Note: the PDK is modified. The flow below ran on IHP SG13G2 with a modified .lib file, in which the cells' delays, pin capacitances and power were randomly rescaled. The results are therefore not those of the original IHP SG13G2. The other PDK files (.lef, .gds, wire RC) are unchanged.

**config.mk**
```make
export PLATFORM = ihp-sg13g2
export DESIGN_NAME = pc_fetch
export DESIGN_NICKNAME = d
export VERILOG_FILES = /design/src/rtl/pc_fetch.sv
export SDC_FILE = /design/constraint.sdc
export NUM_CORES = 1
export LEC_CHECK = 0
export BUFFER_PORTS_ARGS = -buffer_cell sg13g2_buf_2
export CORE_UTILIZATION = 35
export CTS_BUF_LIST = sg13g2_buf_8
export CTS_CLUSTER_DIAMETER = 40
export DETAILED_ROUTE_END_ITERATION = 10
export HOLD_SLACK_MARGIN = 0.06
export LIB_FILES = /design/modified/sg13g2_stdcell_typ_1p20V_25C.lib
export PLACE_DENSITY = 0.54
export SYNTH_ARGS = -nofsm -noshare
export SYNTH_HDL_FRONTEND = slang
export SYNTH_SLANG_ARGS = --single-unit
```
**constraint.sdc**
```tcl
create_clock -name clk -period 1.7 [get_ports clk]
set_input_delay 0.17 -clock clk [delete_from_list [all_inputs] [get_ports clk]]
set_output_delay 0.17 -clock clk [all_outputs]
set_load 0.005 [all_outputs]
```
**src/rtl/pc_fetch.sv**
```systemverilog
// Instruction fetch front end: issues ROM reads, holds each fetched word for the
// consumer and follows jump redirects, including jumps that land mid-request.
module pc_fetch #(
    parameter logic [15:0] RESET_ADDR = 16'h0000
) (
    input  logic        clk,
    input  logic        reset_n,
    input  logic        jump,
    input  logic [15:0] target,
    input  logic        stall,
    output logic        rom_req,
    output logic [15:0] rom_addr,
    input  logic        rom_ack,
    input  logic [15:0] rom_data,
    output logic [15:0] instr,
    output logic [15:0] pc,
    output logic        instr_valid,
    input  logic        instr_ready
);

    typedef enum logic [1:0] {
        IDLE = 2'd0,
        REQ  = 2'd1,
        HOLD = 2'd2
    } state_t;

    state_t      state_q, state_d;
    logic [15:0] fetch_addr_q, fetch_addr_d;
    logic [15:0] redir_addr_q, redir_addr_d;
    logic        redir_pend_q, redir_pend_d;
    logic [15:0] instr_q, instr_d;
    logic [15:0] pc_q, pc_d;

    // Handshakes: the ROM side completes on rom_req & rom_ack, with rom_req and
    // rom_addr held until then. The consumer side transfers on instr_valid &
    // instr_ready & !jump; instr/pc stay put until transferred or dropped by a jump.
    always_comb begin
        state_d      = state_q;
        fetch_addr_d = fetch_addr_q;
        redir_addr_d = redir_addr_q;
        redir_pend_d = redir_pend_q;
        instr_d      = instr_q;
        pc_d         = pc_q;
        unique case (state_q)
            IDLE: begin
                if (jump) begin
                    fetch_addr_d = target;
                end else if (!stall) begin
                    state_d = REQ;
                end
            end
            REQ: begin
                if (!rom_ack) begin
                    // A read in flight cannot be cancelled; remember the newest redirect.
                    if (jump) begin
                        redir_addr_d = target;
                        redir_pend_d = 1'b1;
                    end
                end else if (jump) begin
                    fetch_addr_d = target;
                    redir_pend_d = 1'b0;
                    state_d      = IDLE;
                end else if (redir_pend_q) begin
                    fetch_addr_d = redir_addr_q;
                    redir_pend_d = 1'b0;
                    state_d      = IDLE;
                end else begin
                    instr_d      = rom_data;
                    pc_d         = fetch_addr_q;
                    fetch_addr_d = fetch_addr_q + 16'd1;
                    state_d      = HOLD;
                end
            end
            HOLD: begin
                if (jump) begin
                    fetch_addr_d = target;
                    state_d      = IDLE;
                end else if (instr_ready) begin
                    state_d = stall ? IDLE : REQ;
                end
            end
            default: begin
                state_d = IDLE;
            end
        endcase
    end

    always_ff @(posedge clk) begin
        if (!reset_n) begin
            state_q      <= IDLE;
            fetch_addr_q <= RESET_ADDR;
            redir_addr_q <= 16'h0000;
            redir_pend_q <= 1'b0;
            instr_q      <= 16'h0000;
            pc_q         <= RESET_ADDR;
        end else begin
            state_q      <= state_d;
            fetch_addr_q <= fetch_addr_d;
            redir_addr_q <= redir_addr_d;
            redir_pend_q <= redir_pend_d;
            instr_q      <= instr_d;
            pc_q         <= pc_d;
        end
    end

    assign rom_req     = (state_q == REQ);
    assign instr_valid = (state_q == HOLD);
    assign rom_addr    = fetch_addr_q;
    assign instr       = instr_q;
    assign pc          = pc_q;

endmodule
```
**ihp-sg13g2_excerpts/config.mk**
```make
# From ihp-sg13g2/config.mk (excerpt)
# A value set with ?= is a default, which the design's own settings replace.
export DONT_USE_CELLS += \
sg13g2_lgcp_1 \
sg13g2_sighold \
sg13g2_slgcp_1 \
sg13g2_dfrbp_2
export MIN_ROUTING_LAYER    ?= Metal2
export MAX_ROUTING_LAYER    ?= Metal5
```
**ihp-sg13g2_excerpts/tech.lef**
```lef
# From ihp-sg13g2/lef/sg13g2_tech.lef (excerpt)
LAYER Metal2
  TYPE ROUTING ;
  DIRECTION VERTICAL ;
  PITCH 0.48 ;
  WIDTH 0.20 ;
END Metal2
LAYER Metal3
  TYPE ROUTING ;
  DIRECTION HORIZONTAL ;
  PITCH 0.42 ;
  WIDTH 0.20 ;
END Metal3
LAYER Metal4
  TYPE ROUTING ;
  DIRECTION VERTICAL ;
  PITCH 0.48 ;
  WIDTH 0.20 ;
END Metal4
LAYER Metal5
  TYPE ROUTING ;
  DIRECTION HORIZONTAL ;
  PITCH 0.42 ;
  WIDTH 0.20 ;
END Metal5
# From ihp-sg13g2/lef/sg13g2_stdcell.lef (excerpt)
SITE CoreSite
  CLASS CORE ;
  SIZE 0.48 BY 3.78 ;
END CoreSite
```
**ihp-sg13g2_excerpts/setRC.tcl**
```tcl
# From ihp-sg13g2/setRC.tcl (excerpt)
# kohm/um and pF/um, for estimates until the routed wires are extracted.
set_layer_rc -layer Metal2 -resistance 2.53519E-03 -capacitance 1.69121E-04
set_layer_rc -layer Metal3 -resistance 1.54329E-03 -capacitance 1.82832E-04
set_layer_rc -layer Metal4 -resistance 6.31424E-04 -capacitance 1.66454E-04
set_layer_rc -layer Metal5 -resistance 6.84051E-04 -capacitance 8.57431E-05
set_wire_rc -signal -resistance 2.07259E-03 -capacitance 1.73072E-04
set_wire_rc -clock -resistance 2.48603E-03 -capacitance 1.44812E-04
```
**ihp-sg13g2_excerpts/modified/cells.lib**
```liberty
/* Modified .lib (not the original IHP SG13G2 values) */
/* An excerpt, not the whole library; the values are the modified ones that the flow read. It holds,
   for a selection of cell families, the type with the most instances after synthesis (run 1). Some
   cells of the worst setup path after synthesis (run 1) are included. Some of that path's arcs have
   their delay table, with only the index points near the path's slews and loads. Further tables are
   examples, with their first few index points only. Everything else is left out. */
/* /design/modified/sg13g2_stdcell_typ_1p20V_25C.lib (modified) */
library (sg13g2_stdcell_typ_1p20V_25C) {
  delay_model : table_lookup;
  capacitive_load_unit (1,pf);
  leakage_power_unit : "1pW";
  time_unit : "1ns";
  voltage_unit : "1V";
  nom_voltage : 1.2;
  power_lut_template (POWER_7x7ds1) {
    variable_1 : input_transition_time;
    variable_2 : total_output_net_capacitance;
  }
  lu_table_template (TIMING_DELAY_7x7ds1) {
    variable_1 : input_net_transition;
    variable_2 : total_output_net_capacitance;
  }
  power_lut_template (passive_POWER_7x1ds1) {
    variable_1 : input_transition_time;
  }
  cell (sg13g2_a21oi_1) {
    area : 9.072;
    cell_leakage_power : 73.2653;
    pin (Y) {
      direction : "output";
      function : "!((A1*A2)+B1)";
      max_capacitance : 0.3;
      timing () {
        related_pin : "A1";
        timing_sense : negative_unate;
        timing_type : combinational;
        cell_rise (TIMING_DELAY_7x7ds1) {
          index_1 ("0.0186, 0.0966, 0.174");
          index_2 ("0.001, 0.0234");
          values ( \
            "0.0572304, 0.218018", \
            "0.0886303, 0.257618", \
            "0.105819, 0.290911" \
          );
        }
      }
      internal_power () {
        related_pin : "B1";
        rise_power (POWER_7x7ds1) {
          index_1 ("0.0186, 0.0966");
          index_2 ("0.001, 0.0234");
          values ( \
            "0.00134492, 0.00161325", \
            "0.00130927, 0.00146401" \
          );
        }
      }
    }
    pin (A1) {
      direction : "input";
      capacitance : 0.00394824;
    }
    pin (A2) {
      direction : "input";
      capacitance : 0.00399483;
    }
    pin (B1) {
      direction : "input";
      capacitance : 0.00377056;
    }
  }
  cell (sg13g2_and2_1) {
    area : 9.072;
    cell_leakage_power : 83.9421;
    pin (X) {
      direction : "output";
      function : "(A*B)";
      max_capacitance : 0.3;
      timing () {
        related_pin : "A";
        timing_sense : positive_unate;
        timing_type : combinational;
        cell_rise (TIMING_DELAY_7x7ds1) {
          index_1 ("0.0186, 0.0966, 0.174");
          index_2 ("0.001, 0.0234");
          values ( \
            "0.0696124, 0.141836", \
            "0.103412, 0.176657", \
            "0.125592, 0.199705" \
          );
        }
      }
    }
    pin (A) {
      direction : "input";
      capacitance : 0.00266969;
    }
    pin (B) {
      direction : "input";
      capacitance : 0.00266293;
    }
  }
  cell (sg13g2_and4_1) {
    area : 14.5152;
    pin (X) {
      direction : "output";
      function : "(A*B*C*D)";
      max_capacitance : 0.3;
      timing () {
        related_pin : "C";
        timing_sense : positive_unate;
        timing_type : combinational;
        cell_fall (TIMING_DELAY_7x7ds1) {
          index_1 ("0.0186, 0.0966");
          index_2 ("0.001, 0.0234");
          values ( \
            "0.0766364, 0.138179", \
            "0.117307, 0.179658" \
          );
        }
      }
    }
    pin (A) {
      direction : "input";
      capacitance : 0.00248826;
    }
    pin (B) {
      direction : "input";
      capacitance : 0.00262058;
    }
    pin (C) {
      direction : "input";
      capacitance : 0.00261575;
    }
    pin (D) {
      direction : "input";
      capacitance : 0.00262411;
    }
  }
  cell (sg13g2_buf_1) {
    area : 7.2576;
    cell_leakage_power : 75.0156;
    pin (X) {
      direction : "output";
      function : "A";
      max_capacitance : 0.3;
      timing () {
        related_pin : "A";
        timing_sense : positive_unate;
        timing_type : combinational;
        cell_rise (TIMING_DELAY_7x7ds1) {
          index_1 ("0.0186, 0.0966, 0.174");
          index_2 ("0.001, 0.0234, 0.039");
          values ( \
            "0.0710723, 0.1649, 0.227214", \
            "0.118653, 0.213396, 0.275811", \
            "0.148417, 0.244214, 0.30651" \
          );
        }
      }
    }
    pin (A) {
      direction : "input";
      capacitance : 0.00221812;
    }
  }
  cell (sg13g2_dfrbpq_1) {
    area : 48.9888;
    cell_leakage_power : 367.572;
    pin (Q) {
      direction : "output";
      function : "IQ";
      max_capacitance : 0.3;
      timing () {
        related_pin : "CLK";
        timing_sense : non_unate;
        timing_type : rising_edge;
        cell_rise (TIMING_DELAY_7x7ds1) {
          index_1 ("0.0186, 0.0966");
          index_2 ("0.0234, 0.039, 0.0648");
          values ( \
            "0.35449, 0.423795, 0.538787", \
            "0.415523, 0.485014, 0.599434" \
          );
        }
      }
    }
    pin (CLK) {
      direction : "input";
      capacitance : 0.00279738;
      internal_power () {
        rise_power (passive_POWER_7x1ds1) {
          index_1 ("0.0186, 0.0966, 0.174");
          values ( \
            "0.00916884, 0.00884821, 0.00887013" \
          );
        }
      }
    }
    pin (D) {
      direction : "input";
      capacitance : 0.00143382;
    }
    pin (RESET_B) {
      direction : "input";
      capacitance : 0.00513753;
    }
    ff (IQ,IQN) {
      clear : "RESET_B'";
      clocked_on : "CLK";
      next_state : "D";
    }
  }
  cell (sg13g2_inv_1) {
    area : 5.4432;
    cell_leakage_power : 40.322;
    pin (Y) {
      direction : "output";
      function : "!(A)";
      max_capacitance : 0.3;
      timing () {
        related_pin : "A";
        timing_sense : negative_unate;
        timing_type : combinational;
        cell_rise (TIMING_DELAY_7x7ds1) {
          index_1 ("0.0186, 0.0966");
          index_2 ("0.001, 0.0234, 0.039");
          values ( \
            "0.031464, 0.129892, 0.19605", \
            "0.0609451, 0.19489, 0.263683" \
          );
        }
      }
    }
    pin (A) {
      direction : "input";
      capacitance : 0.00301082;
    }
  }
  cell (sg13g2_mux2_1) {
    area : 18.144;
    cell_leakage_power : 298.07;
    pin (X) {
      direction : "output";
      function : "(!S*A0)+(S*A1)";
      max_capacitance : 0.3;
      timing () {
        related_pin : "A0";
        timing_sense : positive_unate;
        timing_type : combinational;
        cell_rise (TIMING_DELAY_7x7ds1) {
          index_1 ("0.0186, 0.0966, 0.174");
          index_2 ("0.001, 0.0234, 0.039");
          values ( \
            "0.0816506, 0.154637, 0.200513", \
            "0.118354, 0.191684, 0.23766", \
            "0.14333, 0.217583, 0.263707" \
          );
        }
      }
    }
    pin (A0) {
      direction : "input";
      capacitance : 0.00383716;
    }
    pin (A1) {
      direction : "input";
      capacitance : 0.00398076;
    }
    pin (S) {
      direction : "input";
      capacitance : 0.00696943;
    }
  }
  cell (sg13g2_nand2_1) {
    area : 7.2576;
    cell_leakage_power : 54.4346;
    pin (Y) {
      direction : "output";
      function : "!(A*B)";
      max_capacitance : 0.3;
      internal_power () {
        related_pin : "B";
        rise_power (POWER_7x7ds1) {
          index_1 ("0.0186, 0.0966, 0.174");
          index_2 ("0.001, 0.0234");
          values ( \
            "0.00115089, 0.00123794", \
            "0.00106088, 0.00115762", \
            "0.00112952, 0.00112124" \
          );
        }
      }
    }
    pin (A) {
      direction : "input";
      capacitance : 0.00285707;
    }
    pin (B) {
      direction : "input";
      capacitance : 0.00294834;
    }
  }
  cell (sg13g2_nand4_1) {
    area : 10.8864;
    pin (Y) {
      direction : "output";
      function : "!(A*B*C*D)";
      max_capacitance : 0.3;
      timing () {
        related_pin : "B";
        timing_sense : negative_unate;
        timing_type : combinational;
        cell_fall (TIMING_DELAY_7x7ds1) {
          index_1 ("0.0186, 0.0966, 0.174");
          index_2 ("0.001, 0.0234");
          values ( \
            "0.0690865, 0.241722", \
            "0.0941914, 0.272788", \
            "0.11207, 0.302247" \
          );
        }
      }
    }
    pin (A) {
      direction : "input";
      capacitance : 0.00284232;
    }
    pin (B) {
      direction : "input";
      capacitance : 0.00298024;
    }
    pin (C) {
      direction : "input";
      capacitance : 0.00299878;
    }
    pin (D) {
      direction : "input";
      capacitance : 0.00296935;
    }
  }
  cell (sg13g2_nor2_1) {
    area : 7.2576;
    cell_leakage_power : 53.9003;
    pin (Y) {
      direction : "output";
      function : "!(A+B)";
      max_capacitance : 0.3;
      timing () {
        related_pin : "A";
        timing_sense : negative_unate;
        timing_type : combinational;
        cell_rise (TIMING_DELAY_7x7ds1) {
          index_1 ("0.0186, 0.0966, 0.174");
          index_2 ("0.001, 0.0234, 0.039");
          values ( \
            "0.0633413, 0.261105, 0.396671", \
            "0.099072, 0.3081, 0.444123", \
            "0.118487, 0.349106, 0.486863" \
          );
        }
      }
    }
    pin (A) {
      direction : "input";
      capacitance : 0.00301027;
    }
    pin (B) {
      direction : "input";
      capacitance : 0.00288987;
    }
  }
  cell (sg13g2_o21ai_1) {
    area : 9.072;
    cell_leakage_power : 124.107;
    pin (Y) {
      direction : "output";
      function : "!((A1+A2)*B1)";
      max_capacitance : 0.3;
      timing () {
        related_pin : "A1";
        timing_sense : negative_unate;
        timing_type : combinational;
        cell_rise (TIMING_DELAY_7x7ds1) {
          index_1 ("0.0186, 0.0966");
          index_2 ("0.001, 0.0234, 0.039");
          values ( \
            "0.0755309, 0.252699, 0.374012", \
            "0.107744, 0.289316, 0.410949" \
          );
        }
      }
    }
    pin (A1) {
      direction : "input";
      capacitance : 0.00438302;
    }
    pin (A2) {
      direction : "input";
      capacitance : 0.00434278;
    }
    pin (B1) {
      direction : "input";
      capacitance : 0.00417252;
    }
  }
  cell (sg13g2_or4_1) {
    area : 14.5152;
    cell_leakage_power : 106.734;
    pin (X) {
      direction : "output";
      function : "(A+B+C+D)";
      max_capacitance : 0.3;
      timing () {
        related_pin : "C";
        timing_sense : positive_unate;
        timing_type : combinational;
        cell_fall (TIMING_DELAY_7x7ds1) {
          index_1 ("0.0186, 0.0966");
          index_2 ("0.001, 0.0234, 0.039");
          values ( \
            "0.23772, 0.361614, 0.421381", \
            "0.274367, 0.399174, 0.458698" \
          );
        }
      }
    }
    pin (A) {
      direction : "input";
      capacitance : 0.00256197;
    }
    pin (B) {
      direction : "input";
      capacitance : 0.00247218;
    }
    pin (C) {
      direction : "input";
      capacitance : 0.00243975;
    }
    pin (D) {
      direction : "input";
      capacitance : 0.00235847;
    }
  }
  cell (sg13g2_tiehi) {
    area : 7.2576;
    cell_leakage_power : 66.1954;
    pin (L_HI) {
      direction : "output";
      function : "1";
    }
  }
  cell (sg13g2_xnor2_1) {
    area : 14.5152;
    cell_leakage_power : 212.296;
    pin (Y) {
      direction : "output";
      function : "!(A^B)";
      max_capacitance : 0.3;
      timing () {
        related_pin : "A";
        timing_sense : non_unate;
        timing_type : combinational;
        cell_rise (TIMING_DELAY_7x7ds1) {
          index_1 ("0.0186, 0.0966");
          index_2 ("0.001, 0.0234");
          values ( \
            "0.0864898, 0.2964", \
            "0.130281, 0.347547" \
          );
        }
      }
    }
    pin (A) {
      direction : "input";
      capacitance : 0.0059591;
    }
    pin (B) {
      direction : "input";
      capacitance : 0.00539361;
    }
  }
}
```
(results with the modified .lib)
### Word level (Yosys, flattened, before mapping)

Cells that the tools add are included.
Widths: inputs -> output; s select.

* equal/unequal tests: 7
* multiplexer cells: 16
* bitwise operators: 3
* $add $sub $neg: 1
* reductions and logical operators: 9

Operator list (number)
* $mux 16: 4
* $pmux 16 s2: 1
* $add 16x1->16 const B: 1
* $mux 2: 7
* $reduce_and 4->1: 2
* $pmux 2 s3: 1
* $reduce_and 3->1: 2
* $ne 2x1->1 const B: 2
* $ne 2x2->1 const B: 2
* $reduce_bool 2->1: 2
* $mux 1: 3
* $ne 3x2->1 const B: 1
* $not 1->1: 3
* $eq 2x1->1 const B: 1
* $eq 2x2->1 const B: 1
* $logic_not 2->1: 1
* $reduce_and 2->1: 1
* $reduce_or 2->1: 1

* register bits after elaboration: 67
* bits of input ports: 38

### Depth between registers and ports, before layout

Gate-level depths: netlist (run 1).

* depth in word-level cells: 5
* mapped depth: 9
* gate-level depth less buffers: 6

### Worst setup path after synthesis (run 1)

Ideal clock, no wire load.

* path type: register -> register
* start point: reg fetch_addr_q[0], in the netlist rom_addr[0]
* end point: reg fetch_addr_q[15], in the netlist rom_addr[15]
* period minus slack after synthesis: 1.585 ns
* path buffers: 1
* arrival: 1.394 ns
* cell stages (with the launch flop): 7
* required time: 1.510 ns
* setup slack: 0.115 ns
* cell sequence: dfrbpq_1 and4_1 buf_1 and2_1 nand4_1 or4_1 and4_1

* longest elaborated chain between the ends: 5

RTL lines
* start: declaration: RTL line 28 `logic [15:0] fetch_addr_q, fetch_addr_d;`
* start signal: assignment: RTL line 98 `fetch_addr_q <= fetch_addr_d;`
* $add 16x1->16: RTL line 70 `fetch_addr_d = fetch_addr_q + 16'd1;`
* $mux 16: RTL line 63 `end else if (redir_pend_q) begin`
* $mux 16: RTL line 59 `end else if (jump) begin`
* $mux 16: RTL line 53 `if (!rom_ack) begin`
* $pmux 16 s2: RTL line 44 `unique case (state_q)`

No other way between the ends. The select of a mux whose other input is x is not followed.
A chain may end at the register's enable or synchronous reset.

### Worst setup path in the final report (run 1)

* start point: reg redir_pend_q
* end point: reg fetch_addr_q[10], in the netlist rom_addr[10]

* longest elaborated chain between the ends: 4

RTL lines
* start: declaration: RTL line 30 `logic redir_pend_q, redir_pend_d;`
* start signal: assignment: RTL line 100 `redir_pend_q <= redir_pend_d;`
* $mux 16: RTL line 63
* $mux 16: RTL line 59
* $mux 16: RTL line 53
* $pmux 16 s2: RTL line 44

No other way between the ends. The select of a mux whose other input is x is not followed.

### Use of the excerpt's cells after synthesis (run 1)

Cells by type
* dfrbpq_1: number 67, total area 3282.2 µm²
* a21oi_1: number 58, total area 526.2 µm²
* nand2_1: number 48, total area 348.4 µm²
* o21ai_1: number 31, total area 281.2 µm²
* and2_1: number 20, total area 181.4 µm²
* buf_1: number 19, total area 137.9 µm²
* mux2_1: number 16, total area 290.3 µm²
* nor2_1: number 11, total area 79.8 µm²
* inv_1: number 10, total area 54.4 µm²
* nand4_1: number 9, total area 98.0 µm²
* and4_1: number 5, total area 72.6 µm²
* xnor2_1: number 4, total area 58.1 µm²
* or4_1: number 2, total area 29.0 µm²
* tiehi: number 1, total area 7.3 µm²
* other types (15): number 87, total area 916.3 µm²
* all cells: number 388, total area 6363.1 µm²

### Worst setup path after synthesis (run 1), arc by arc

Ideal clock, no wire load.

* path type: register -> register
* launch clock arrival: 0.0000 ns

Arc by arc
* dfrbpq_1: arc CLK->Q, transitions rise->rise, slew at the input 0.0000 ns, load capacitance 0.0307 pF, cell delay 0.3724 ns, output arrival 0.3724 ns
* and4_1: arc A->X, transitions rise->rise, slew at the input 0.2119 ns, load capacitance 0.0022 pF, cell delay 0.1913 ns, output arrival 0.5637 ns
* buf_1: arc A->X, transitions rise->rise, slew at the input 0.0424 ns, load capacitance 0.0259 pF, cell delay 0.1898 ns, output arrival 0.7536 ns
* and2_1: arc A->X, transitions rise->rise, slew at the input 0.1629 ns, load capacitance 0.0146 pF, cell delay 0.1674 ns, output arrival 0.9210 ns
* nand4_1: arc B->Y, transitions rise->fall, slew at the input 0.0781 ns, load capacitance 0.0024 pF, cell delay 0.0992 ns, output arrival 1.0202 ns
* or4_1: arc C->X, transitions fall->fall, slew at the input 0.0799 ns, load capacitance 0.0026 pF, cell delay 0.2753 ns, output arrival 1.2955 ns
* and4_1: arc C->X, transitions fall->fall, slew at the input 0.0592 ns, load capacitance 0.0014 pF, cell delay 0.0990 ns, output arrival 1.3945 ns

* arrival: 1.3945 ns
* required time: 1.5099 ns
* setup slack: 0.1154 ns

(results with the modified .lib)
==> results of run 1 <==
==> path summary, 6_finish.rpt <==
check | to | startpoint | cells after the start
setup / recovery | rom_addr[10] | redir_pend_q | 5
hold / removal | redir_addr_q[0] | target[0] | 3
setup reg to reg | rom_addr[10] | redir_pend_q | 5
hold reg to reg | instr[14] | instr[14] | 2
==> sequential cells by signal (all words and copies together), names as in the netlist <==
name	flops
instr	16
pc	16
redir_addr_q	16
redir_pend_q	1
rom_addr	16
state_q	2
==> cell type report <==
class | count | area share, %
sequential | 67 | 38.17
multi-input combinational | 280 | 31.93
timing repair buffer | 163 | 18.13
tie | 67 | 5.655
clock buffer | 17 | 4.663
clock inverter | 13 | 0.8230
inverter | 10 | 0.6330
==> power breakdown <==
part	internal [µW]	switching [µW]	total, µW
registers	1820	24.6	1850
clock network	597	489	1090
logic	119	206	324
==> critical path: stages, from the launching register on <==
cell	delay (ns)
dfrbpq_1	0.43
inv_1	0.27
buf_1	0.28
nand3_1	0.08
a21oi_1	0.09
nor3_1	0.20
==> stage by stage <==
step	cells	hold WS [ns]	power (µW)	setup TNS (ns)	instance area, µm²
final	617	0.08354	3258	0	8598
after detailed placement	570	0.4209	2174	0	7818
after floorplan	454	0.3167	2039	0	6842
after global routing	617	0.06331	3406	-0.0006843	8598
after global placement	570	0.4149	2172	0	7818
after CTS	616	0.07137	3290	0	8551
==> per-layer routing <==
metal / vias up / global-route usage (%)
Metal1: 1779 / -
Metal3: 36 / 11.57
Metal2: 1463 / 16.83
Metal5: - / 0
Metal4: 0 / 0.07910
==> cells in the final DEF, fill, tap and decap left out, types with 4 or more instances in the layout <==
| master | instances |
|---|---|
| and4_1 | 5 |
| o21ai_1 | 31 |
| nor3_1 | 7 |
| buf_2 | 98 |
| a21oi_1 | 58 |
| buf_8 | 18 |
| inv_1 | 23 |
| dfrbpq_1 | 67 |
| mux2_1 | 16 |
| nor2_1 | 11 |
| nand2b_1 | 18 |
| nand4_1 | 9 |
| xnor2_1 | 4 |
| and2_1 | 20 |
| a21o_1 | 6 |
| tiehi | 67 |
| nand2_1 | 48 |
| nand3_1 | 30 |
| buf_4 | 5 |
| a221oi_1 | 4 |
| dlygate4sd3_1 | 16 |
| buf_1 | 43 |
==> what timing repair did <==
item	CTS	global route
resized for setup	0	7
hold endpoints to repair	16	0
setup buffers	0	1
hold buffers	16	0
setup endpoints to repair	0	32
==> logic make-up after synthesis <==
logic type,Yosys count
xor+xnor,6
other cells,1
simple gates,159
mux,16
buf+inv,40
compound gates,99
flops,67
==> summary.txt, run 1 <==
Status: finished with violations
Violated checks: max-fanout violations
Crit. End Element: flip-flop
Synthesized flop and latch total: 67
Clock transition at path regs: 0.05 ns
Yosys warns: 1
Routability cong.: 0.4718
Setup Crit Path Kind: flip-flop to flip-flop
Crit path arrival time: 1.67 ns
Max-fanout violation count: 1
Worst slew margin: 88.39%
TritonCTS buffer count: 17
Final Util: 48.36%
PnR worst setup slack: 0.1186 ns
RSZ-0062 raised after global routing: yes
Die span in y: 169.8 µm
Commonest cells in the netlist: 67 x dfrbpq_1, 58 x a21oi_1, 48 x nand2_1, 31 x o21ai_1, 30 x nand3_1
GR Overflow Total: 0
Routed WL: 14240 µm
# H-tree levels: 4
Antenna Violating Nets Remaining: 0
Hold WC Path Type: input port to flip-flop
Clk sinks: 67
Die X: 169.8 µm
FF-to-FF setup slack: 0.12 ns
Syn avg cell area: 16.40 µm²
Min Tclk post-route: 1.581 ns
Clk_skew: 0.007112 ns
DR pass1 iterations: 4
DR WL Metal3: 6467 µm
Placement Setup Slack: 0.06327 ns
Final setup violation count: 0
Max capacitance violation total: 0
Final worst-path cycle share: 93.02%
Compound-Gate Fraction of Synth Area: 14.80%
Fillers: 1104
Syn Inst Count: 388
# diodes: 0
Worst endpoint required time: 1.79 ns
Post-synthesis xor/xnor area fraction: 1.369%
Initial core utilization: 35.79%
Sequential Area: 0.003282 mm²
Area contributors post-synth: dfrbpq_1 52%, a21oi_1 8.3%, nand2_1 5.5%, mux2_1 4.6%, o21ai_1 4.4%
Yosys top cell by area: dfrbpq_1
Worst Path Max Fanout: 7
Clock buffer depth: 2
Number of DRC markers in iteration 0: 114
Most common cell in the netlist: dfrbpq_1
Initial antenna violation count: 0
Leakage: 0.6466 µW
Simple-Gate Fraction of Synth Area: 22.33%
Max Freq: 0.6323 GHz
Remaining DRCs: 0
Metal4 Wirelength: 128 µm
Row cnt: 35
Register area share after synthesis: 51.58%
Fraction of layout cells with a size suffix above 1: 20.26%
Via Count: 3278
Top sig layer: Metal4
Tot GR Track Use: 6.983%
Fin nets: 644
First-pass GRT wire length: 22670 µm
Top-area cell type share of the netlist area: 51.58%
Drt wl/cell: 23.08 µm
Core area: 0.01778 mm²
Final hold viol count: 0
Detailed placer's ending HPWL: 10940 µm
Multi-input combinational cell area: 0.002745 mm²
Clock root buffer: buf_8
Worst VDD drop: 10.10 mV
WL Metal2: 7647 µm
Main combinational cell family by area after synthesis: simple AND/OR/NAND/NOR gates
Area growth from synthesis to layout: 35.13%
Die ar.: 0.02884 mm²
CTS tree: done
Pin count of the biggest net entering global routing: 17
Mapped Area: 0.006363 mm²
Ys flop type: dfrbpq_1
Tapcell Cnt: 0
Pwr dens: 378.9 mW/mm²
Critical path launch point type: flip-flop
Number of global-route vias before repair: 3507
Clock Latency Late Sink: 0.34 ns
Vias per inst: 5.313
Synth unique cells: 29
Port Buffers: 87
Least-Margin Pin Slew: 0.2912 ns
Final slew viol count: 0
Mux share of post-synthesis cell area: 4.562%
Io pins: 88
(Power assumes the default switching activity.)
==> inputs of run 2 (changes only) <==
- CORE_ASPECT_RATIO: not set -> 1.75
(results with the modified .lib)
==> run 2 against run 1 <==
Count of clock-buffer cells in the layout unchanged; sequential cell count did not move; critical path type unchanged; hold slack worse by 0.0056 ns; register-to-register slack got worse by 0.02 ns; sequential power about the same; largest power group unchanged; cell count grew 1.9%; combinational power increased by 2%; wire length grew 3.9%; via count rose by 0.52%; core utilization is 1.1 points higher; setup slack lost 0.019 ns; the flow still finishes with violations (max-fanout violations).
==> summary.txt, run 2 (synthesis results as in run 1) <==
Metal4 Usage GRT: 0.1125%
Violated checks: max-fanout violations
Remaining DRCs: 0
PnR worst setup slack: 0.09915 ns
Clock buffer depth: 2
Least-Margin Pin Slew: 0.2798 ns
Metal3 usage: 10.57%
Crit. End Element: flip-flop
Tapcell Cnt: 0
Min Tclk post-route: 1.601 ns
Final Util: 49.41%
Worst slew margin: 88.84%
Clock Latency Late Sink: 0.34 ns
Min-delay src: target[9]
Most common cell after layout, fill and taps aside: buf_2
Routability cong.: 0.5206
Die ar.: 0.02922 mm²
Routed WL: 14800 µm
Multi-input combinational cell area: 0.002743 mm²
Sequential Area: 0.003282 mm²
Clk sinks: 67
Hold path depth: 3
Initial core utilization: 36.13%
Max-fanout violation count: 1
Port Buffers: 87
WL Metal2: 8183 µm
Placed cell count: 580
Die span in y: 213.4 µm
Pwr dens: 372.5 mW/mm²
Max capacitance violation total: 0
Sw frac: 21.55%
Final Power: 3242 µW
Hold Crit Endpoint: redir_addr_q[9]
Clk pwr share: 32.8%
Number of DRC markers in iteration 0: 214
Fraction of layout cells with a size suffix above 1: 20.67%
Most Used Layer, Global Route: Metal2
Initial antenna violation count: 0
Clock transition at path regs: 0.05 ns
Area growth from synthesis to layout: 36.76%
Metal2 usage: 19.42%
Fillers: 1070
Core area: 0.01761 mm²
Crit path arrival time: 1.75 ns
Reg-to-Reg End: rom_addr[14]
Pin count of the biggest net entering global routing: 17
Worst R2R Start: redir_pend_q
Worst VDD drop: 5.146 mV
Number of global-route vias before repair: 3507
# diodes: 0
# H-tree levels: 4
Switching pwr: 698.5 µW
Worst endpoint required time: 1.85 ns
TritonCTS buffer count: 17
Most frequent cells in the layout: 103 x buf_2, 67 x dfrbpq_1, 67 x tiehi, 58 x a21oi_1, 51 x buf_1
Drt wl/cell: 23.53 µm
RSZ-0062 raised after global routing: yes
Tot GR Track Use: 7.222%
Logic pwr share: 10.2%
Final setup violation count: 0
Worst Hold Slack: 0.07791 ns
Final worst-path cycle share: 94.17%
Clk_skew: 0.003755 ns
Io pins: 88
Die X: 136.9 µm
Antenna Violating Nets Remaining: 0
DR WL Metal3: 6108 µm
First-pass GRT wire length: 23250 µm
Via Count: 3295
GR Overflow Total: 0
Clock root buffer: buf_8
Register-to-Register Path Depth: 6
Int Power: 2542 µW
Seq pwr share: 57.0%
Post-Layout Cell Count: 629
Row cnt: 46
Status: finished with violations
Vias per inst: 5.238
Hold WC Path Type: input port to flip-flop
Final slew viol count: 0
Metal4 Wirelength: 499 µm
DR pass1 iterations: 4
Setup Crit Path Kind: flip-flop to flip-flop
Final hold viol count: 0
Fin nets: 656
Detailed placer's ending HPWL: 11830 µm
Leakage: 0.6336 µW
Placement Setup Slack: -0.04658 ns
Critical path launch point type: flip-flop
FF-to-FF setup slack: 0.1 ns
Worst Path Max Fanout: 8
Max Freq: 0.6247 GHz
CTS tree: done
Worst Setup SP: redir_pend_q
[run 2: cell types whose count changed in the layout (fill, tap and decap cells not counted)]
cell,change
buf_1,+8
buf_2,+5
buf_4,-2
buf_8,+2
dlygate4sd3_1,-1
nand2_1,-1
nand2_2,+1
nand2b_1,+1
nand2b_2,-1
[run 2: routing by layer]
layer	up-vias	part of all wire, %
Metal1	1806	-
Metal4	2	3.4
Metal5	-	0.054
Metal3	60	41
Metal2	1427	55
[run 2: power groups by stage]
| stage | Sequential, µW | Combinational [µW] | Clock (µW) |
|---|---|---|---|
| floorplan | 1880 | 155 | 0 |
| global placement | 1870 | 309 | 0 |
| detailed placement | 1870 | 312 | 0 |
| CTS | 1850 | 329 | 1100 |
| global route | 1850 | 375 | 1170 |
| finish | 1850 | 332 | 1060 |
[run 2: timing repair]
action | in CTS | in global routing
setup endpoints to repair | 18 | 17
endpoints found under the hold margin | 13 | 2
pin swaps | 0 | 3
hold buffers | 13 | 2
cloned | 0 | 0
gates resized for setup | 3 | 5
setup buffers | 0 | 4
[run 2: how the worst max path moves through the flow]
stage	end	cells after the start
6_report	rom_addr[14]	6
3_5_place_dp	instr[0]	6
5_1_grt	rom_addr[4]	7
4_1_cts	instr[0]	6
2_1_floorplan	rom_addr[15]	6
3_3_place_gp	instr[12]	6
[run 2: worst max-delay path, stage by stage (launching register included)]
cell and delay, ns:
dfrbpq_1 0.32, buf_2 0.15, inv_1 0.14, buf_1 0.31, nor3_1 0.17, o21ai_1 0.14, and4_1 0.18
[run 2: area by class of cell]
| cell class | count | area share, % |
|---|---|---|
| flip-flops and latches | 67 | 37.72 |
| multi-input cells | 280 | 31.53 |
| repair buffers | 175 | 19.12 |
| tie cells | 67 | 5.588 |
| clock buffers | 17 | 4.608 |
| clock inverters | 13 | 0.8132 |
| inverters | 10 | 0.6255 |
[run 2: stage by stage]
stage / TNS (ns) / cell area [µm²]
after global routing: -0.02018 / 8702
after floorplan: 0 / 6842
after detailed placement: -0.2274 / 7923
final: 0 / 8702
after CTS: 0 / 8618
after global placement: 0 / 7923
==> inputs of run 3 (changes only) <==
- CORE_UTILIZATION: 35 -> 40
- PLACE_DENSITY: 0.54 -> 0.61
(results with the modified .lib)
==> run 3 against run 2 <==
The flow still finishes with violations (max-fanout violations); cell count fell by 0.16%; combinational power rose by 2%; setup slack lost 0.017 ns; total power is 0.24% higher; register-to-register slack lost 0.02 ns; sequential cell count unchanged; count of clock-buffer cells in the layout is the same; critical path depth stayed put; die area decreased by 9.9%; critical endpoint is now rom_addr[0]; highest routed layer unchanged.
==> summary.txt, run 3 (synthesis results as in run 1) <==
Status: finished with violations
Violated checks: max-fanout violations
Crit. End Element: flip-flop
Final Instance Area: 0.008744 mm²
WL Metal2: 7972 µm
CP Cell Sequence: buf_1 -> nand2b_1 -> and2_2 -> buf_1 -> nor2_1 -> nor3_1
DR WL Metal3: 5806 µm
Final setup violation count: 0
Post-Layout Cell Count: 628
Pwr dens: 371.6 mW/mm²
# H-tree levels: 4
Max capacitance violation total: 0
Drt wl/cell: 22.93 µm
Area growth from synthesis to layout: 37.41%
Fillers: 907
Worst Setup SP: state_q[0]
DR pass1 iterations: 4
Setup TNS: 0 ns
Placed cell count: 573
Remaining DRCs: 0
Int Power: 2549 µW
Placed standard-cell area: 0.007862 mm²
Worst endpoint required time: 1.76 ns
Via Count: 3426
Placement Setup Slack: -0.008766 ns
Tot GR Track Use: 7.726%
Switching pwr: 700.0 µW
Row cnt: 43
Max Freq: 0.6180 GHz
Delay-heaviest family, CP: simple AND/OR/NAND/NOR gates
Cell mode on critical path: buf_1
TritonCTS buffer count: 17
Worst Path Max Fanout: 8
Detailed placer's ending HPWL: 11450 µm
Tapcell Cnt: 0
GR Overflow Total: 0
Hold WC Path Type: input port to flip-flop
RSZ-0062 raised after global routing: no
Sw frac: 21.54%
Seq pwr share: 56.9%
Port Buffers: 87
Crit path to: rom_addr[0]
Routed WL: 14400 µm
Worst path slowest cell: dfrbpq_1
Routability cong.: 0.5130
Worst R2R Start: state_q[0]
FF-to-FF setup slack: 0.08 ns
Min Tclk post-route: 1.618 ns
Leakage: 0.4768 µW
Worst path depth: 6
Metal4 Wirelength: 612 µm
Clock Latency Late Sink: 0.35 ns
Setup Crit Path Kind: flip-flop to flip-flop
CTS tree: done
Antenna Violating Nets Remaining: 0
Clock root buffer: buf_8
Least-Margin Pin Slew: 0.4168 ns
Clk_skew: 0.006273 ns
Logic pwr share: 10.4%
Crit path arrival time: 1.68 ns
Final hold viol count: 0
Fin nets: 655
Most frequent cells in the layout: 102 x buf_2, 67 x dfrbpq_1, 67 x tiehi, 58 x a21oi_1, 47 x buf_1
Number of global-route vias before repair: 3496
Max-fanout violation count: 1
# diodes: 0
PnR worst setup slack: 0.08189 ns
Clock transition at path regs: 0.05 ns
Worst VDD drop: 6.031 mV
Final worst-path cycle share: 95.18%
Worst path max stage delay: 0.31 ns
Number of DRC markers in iteration 0: 180
Most common cell after layout, fill and taps aside: buf_2
Pin count of the biggest net entering global routing: 17
Io pins: 88
Core area: 0.01545 mm²
Clk sinks: 67
Clock buffer depth: 2
Fraction of layout cells with a size suffix above 1: 21.50%
Final slew viol count: 0
Initial antenna violation count: 0
Critical path launch point type: flip-flop
Initial core utilization: 41.19%
Vias per inst: 5.455
Final Util: 56.60%
Die span in y: 201.9 µm
Die X: 130.3 µm
First-pass GRT wire length: 22720 µm
Worst slew margin: 83.38%
Clk pwr share: 32.7%
Die ar.: 0.02631 mm²
Buf/Inv on CP: 2
Reg-to-Reg End: rom_addr[0]
Register-to-Register Path Depth: 6
[run 3: cell count changes in the layout (fill, tap and decap cells not counted)]
cell and change:
nand2_1 -1, buf_8 +1, dlygate4sd3_1 +1, and2_2 +1, buf_4 +2, and2_1 -1
nand2_2 +1, nand2b_2 +1, buf_2 -1, nand2b_1 -1, buf_1 -4
[run 3: power groups by stage]
stage,Combinational [µW],Clock (µW),Sequential [µW]
2_1_floorplan,155,0,1880
3_3_place_gp,301,0,1870
3_5_place_dp,304,0,1870
4_1_cts,320,1090,1850
5_1_grt,377,1160,1850
6_report,338,1060,1850
[run 3: metal layers]
layer | GRT usage [%] | vias to the layer above | share of wire [%]
Metal1 | - | 1801 | -
Metal2 | 20.08 | 1529 | 55
Metal3 | 11.52 | 94 | 40
Metal4 | 0.4044 | 2 | 4.3
Metal5 | 0 | - | 0.042
[run 3: worst register-to-register path, stage delays in order, from the launching register on]
cell and delay (ns):
dfrbpq_1 0.31, buf_1 0.18, nand2b_1 0.13, and2_2 0.19
buf_1 0.20, nor2_1 0.10, nor3_1 0.22
[run 3: worst min-delay path by stage]
stage | cells past startpoint | from | to
final | 3 | rom_data[15] | instr[15]
after global routing | 3 | rom_data[11] | instr[11]
after CTS | 3 | rom_data[14] | instr[14]
after detailed placement | 3 | rom_data[2] | instr[2]
after global placement | 3 | rom_data[2] | instr[2]
after floorplan | 2 | target[0] | redir_addr_q[0]
[run 3: repair_timing]
| action | in CTS | in global routing |
|---|---|---|
| endpoints found under the setup margin | 2 | 41 |
| setup buffers | 0 | 10 |
| pin swaps | 0 | 4 |
| hold endpoints to repair | 11 | 5 |
| hold buffers | 11 | 5 |
| gates resized for setup | 3 | 14 |
[run 3: cell type report]
| class | instances | area (µm²) | area share, % |
|---|---|---|---|
| clock buffers | 17 | 401.0 | 4.586 |
| flip-flops and latches | 67 | 3282 | 37.54 |
| inverters | 10 | 54.43 | 0.6225 |
| multi-input cells | 280 | 2754 | 31.50 |
| repair buffers | 174 | 1695 | 19.38 |
| tie cells | 67 | 486.3 | 5.561 |
| clock inverters | 13 | 70.76 | 0.8093 |
[run 3: metrics by stage]
| stage | hold slack (ns) | power, µW |
|---|---|---|
| after floorplan | 0.3167 | 2039 |
| after global placement | 0.4154 | 2172 |
| after detailed placement | 0.4230 | 2178 |
| after CTS | 0.06054 | 3256 |
| after global routing | 0.06032 | 3387 |
| final | 0.07614 | 3249 |
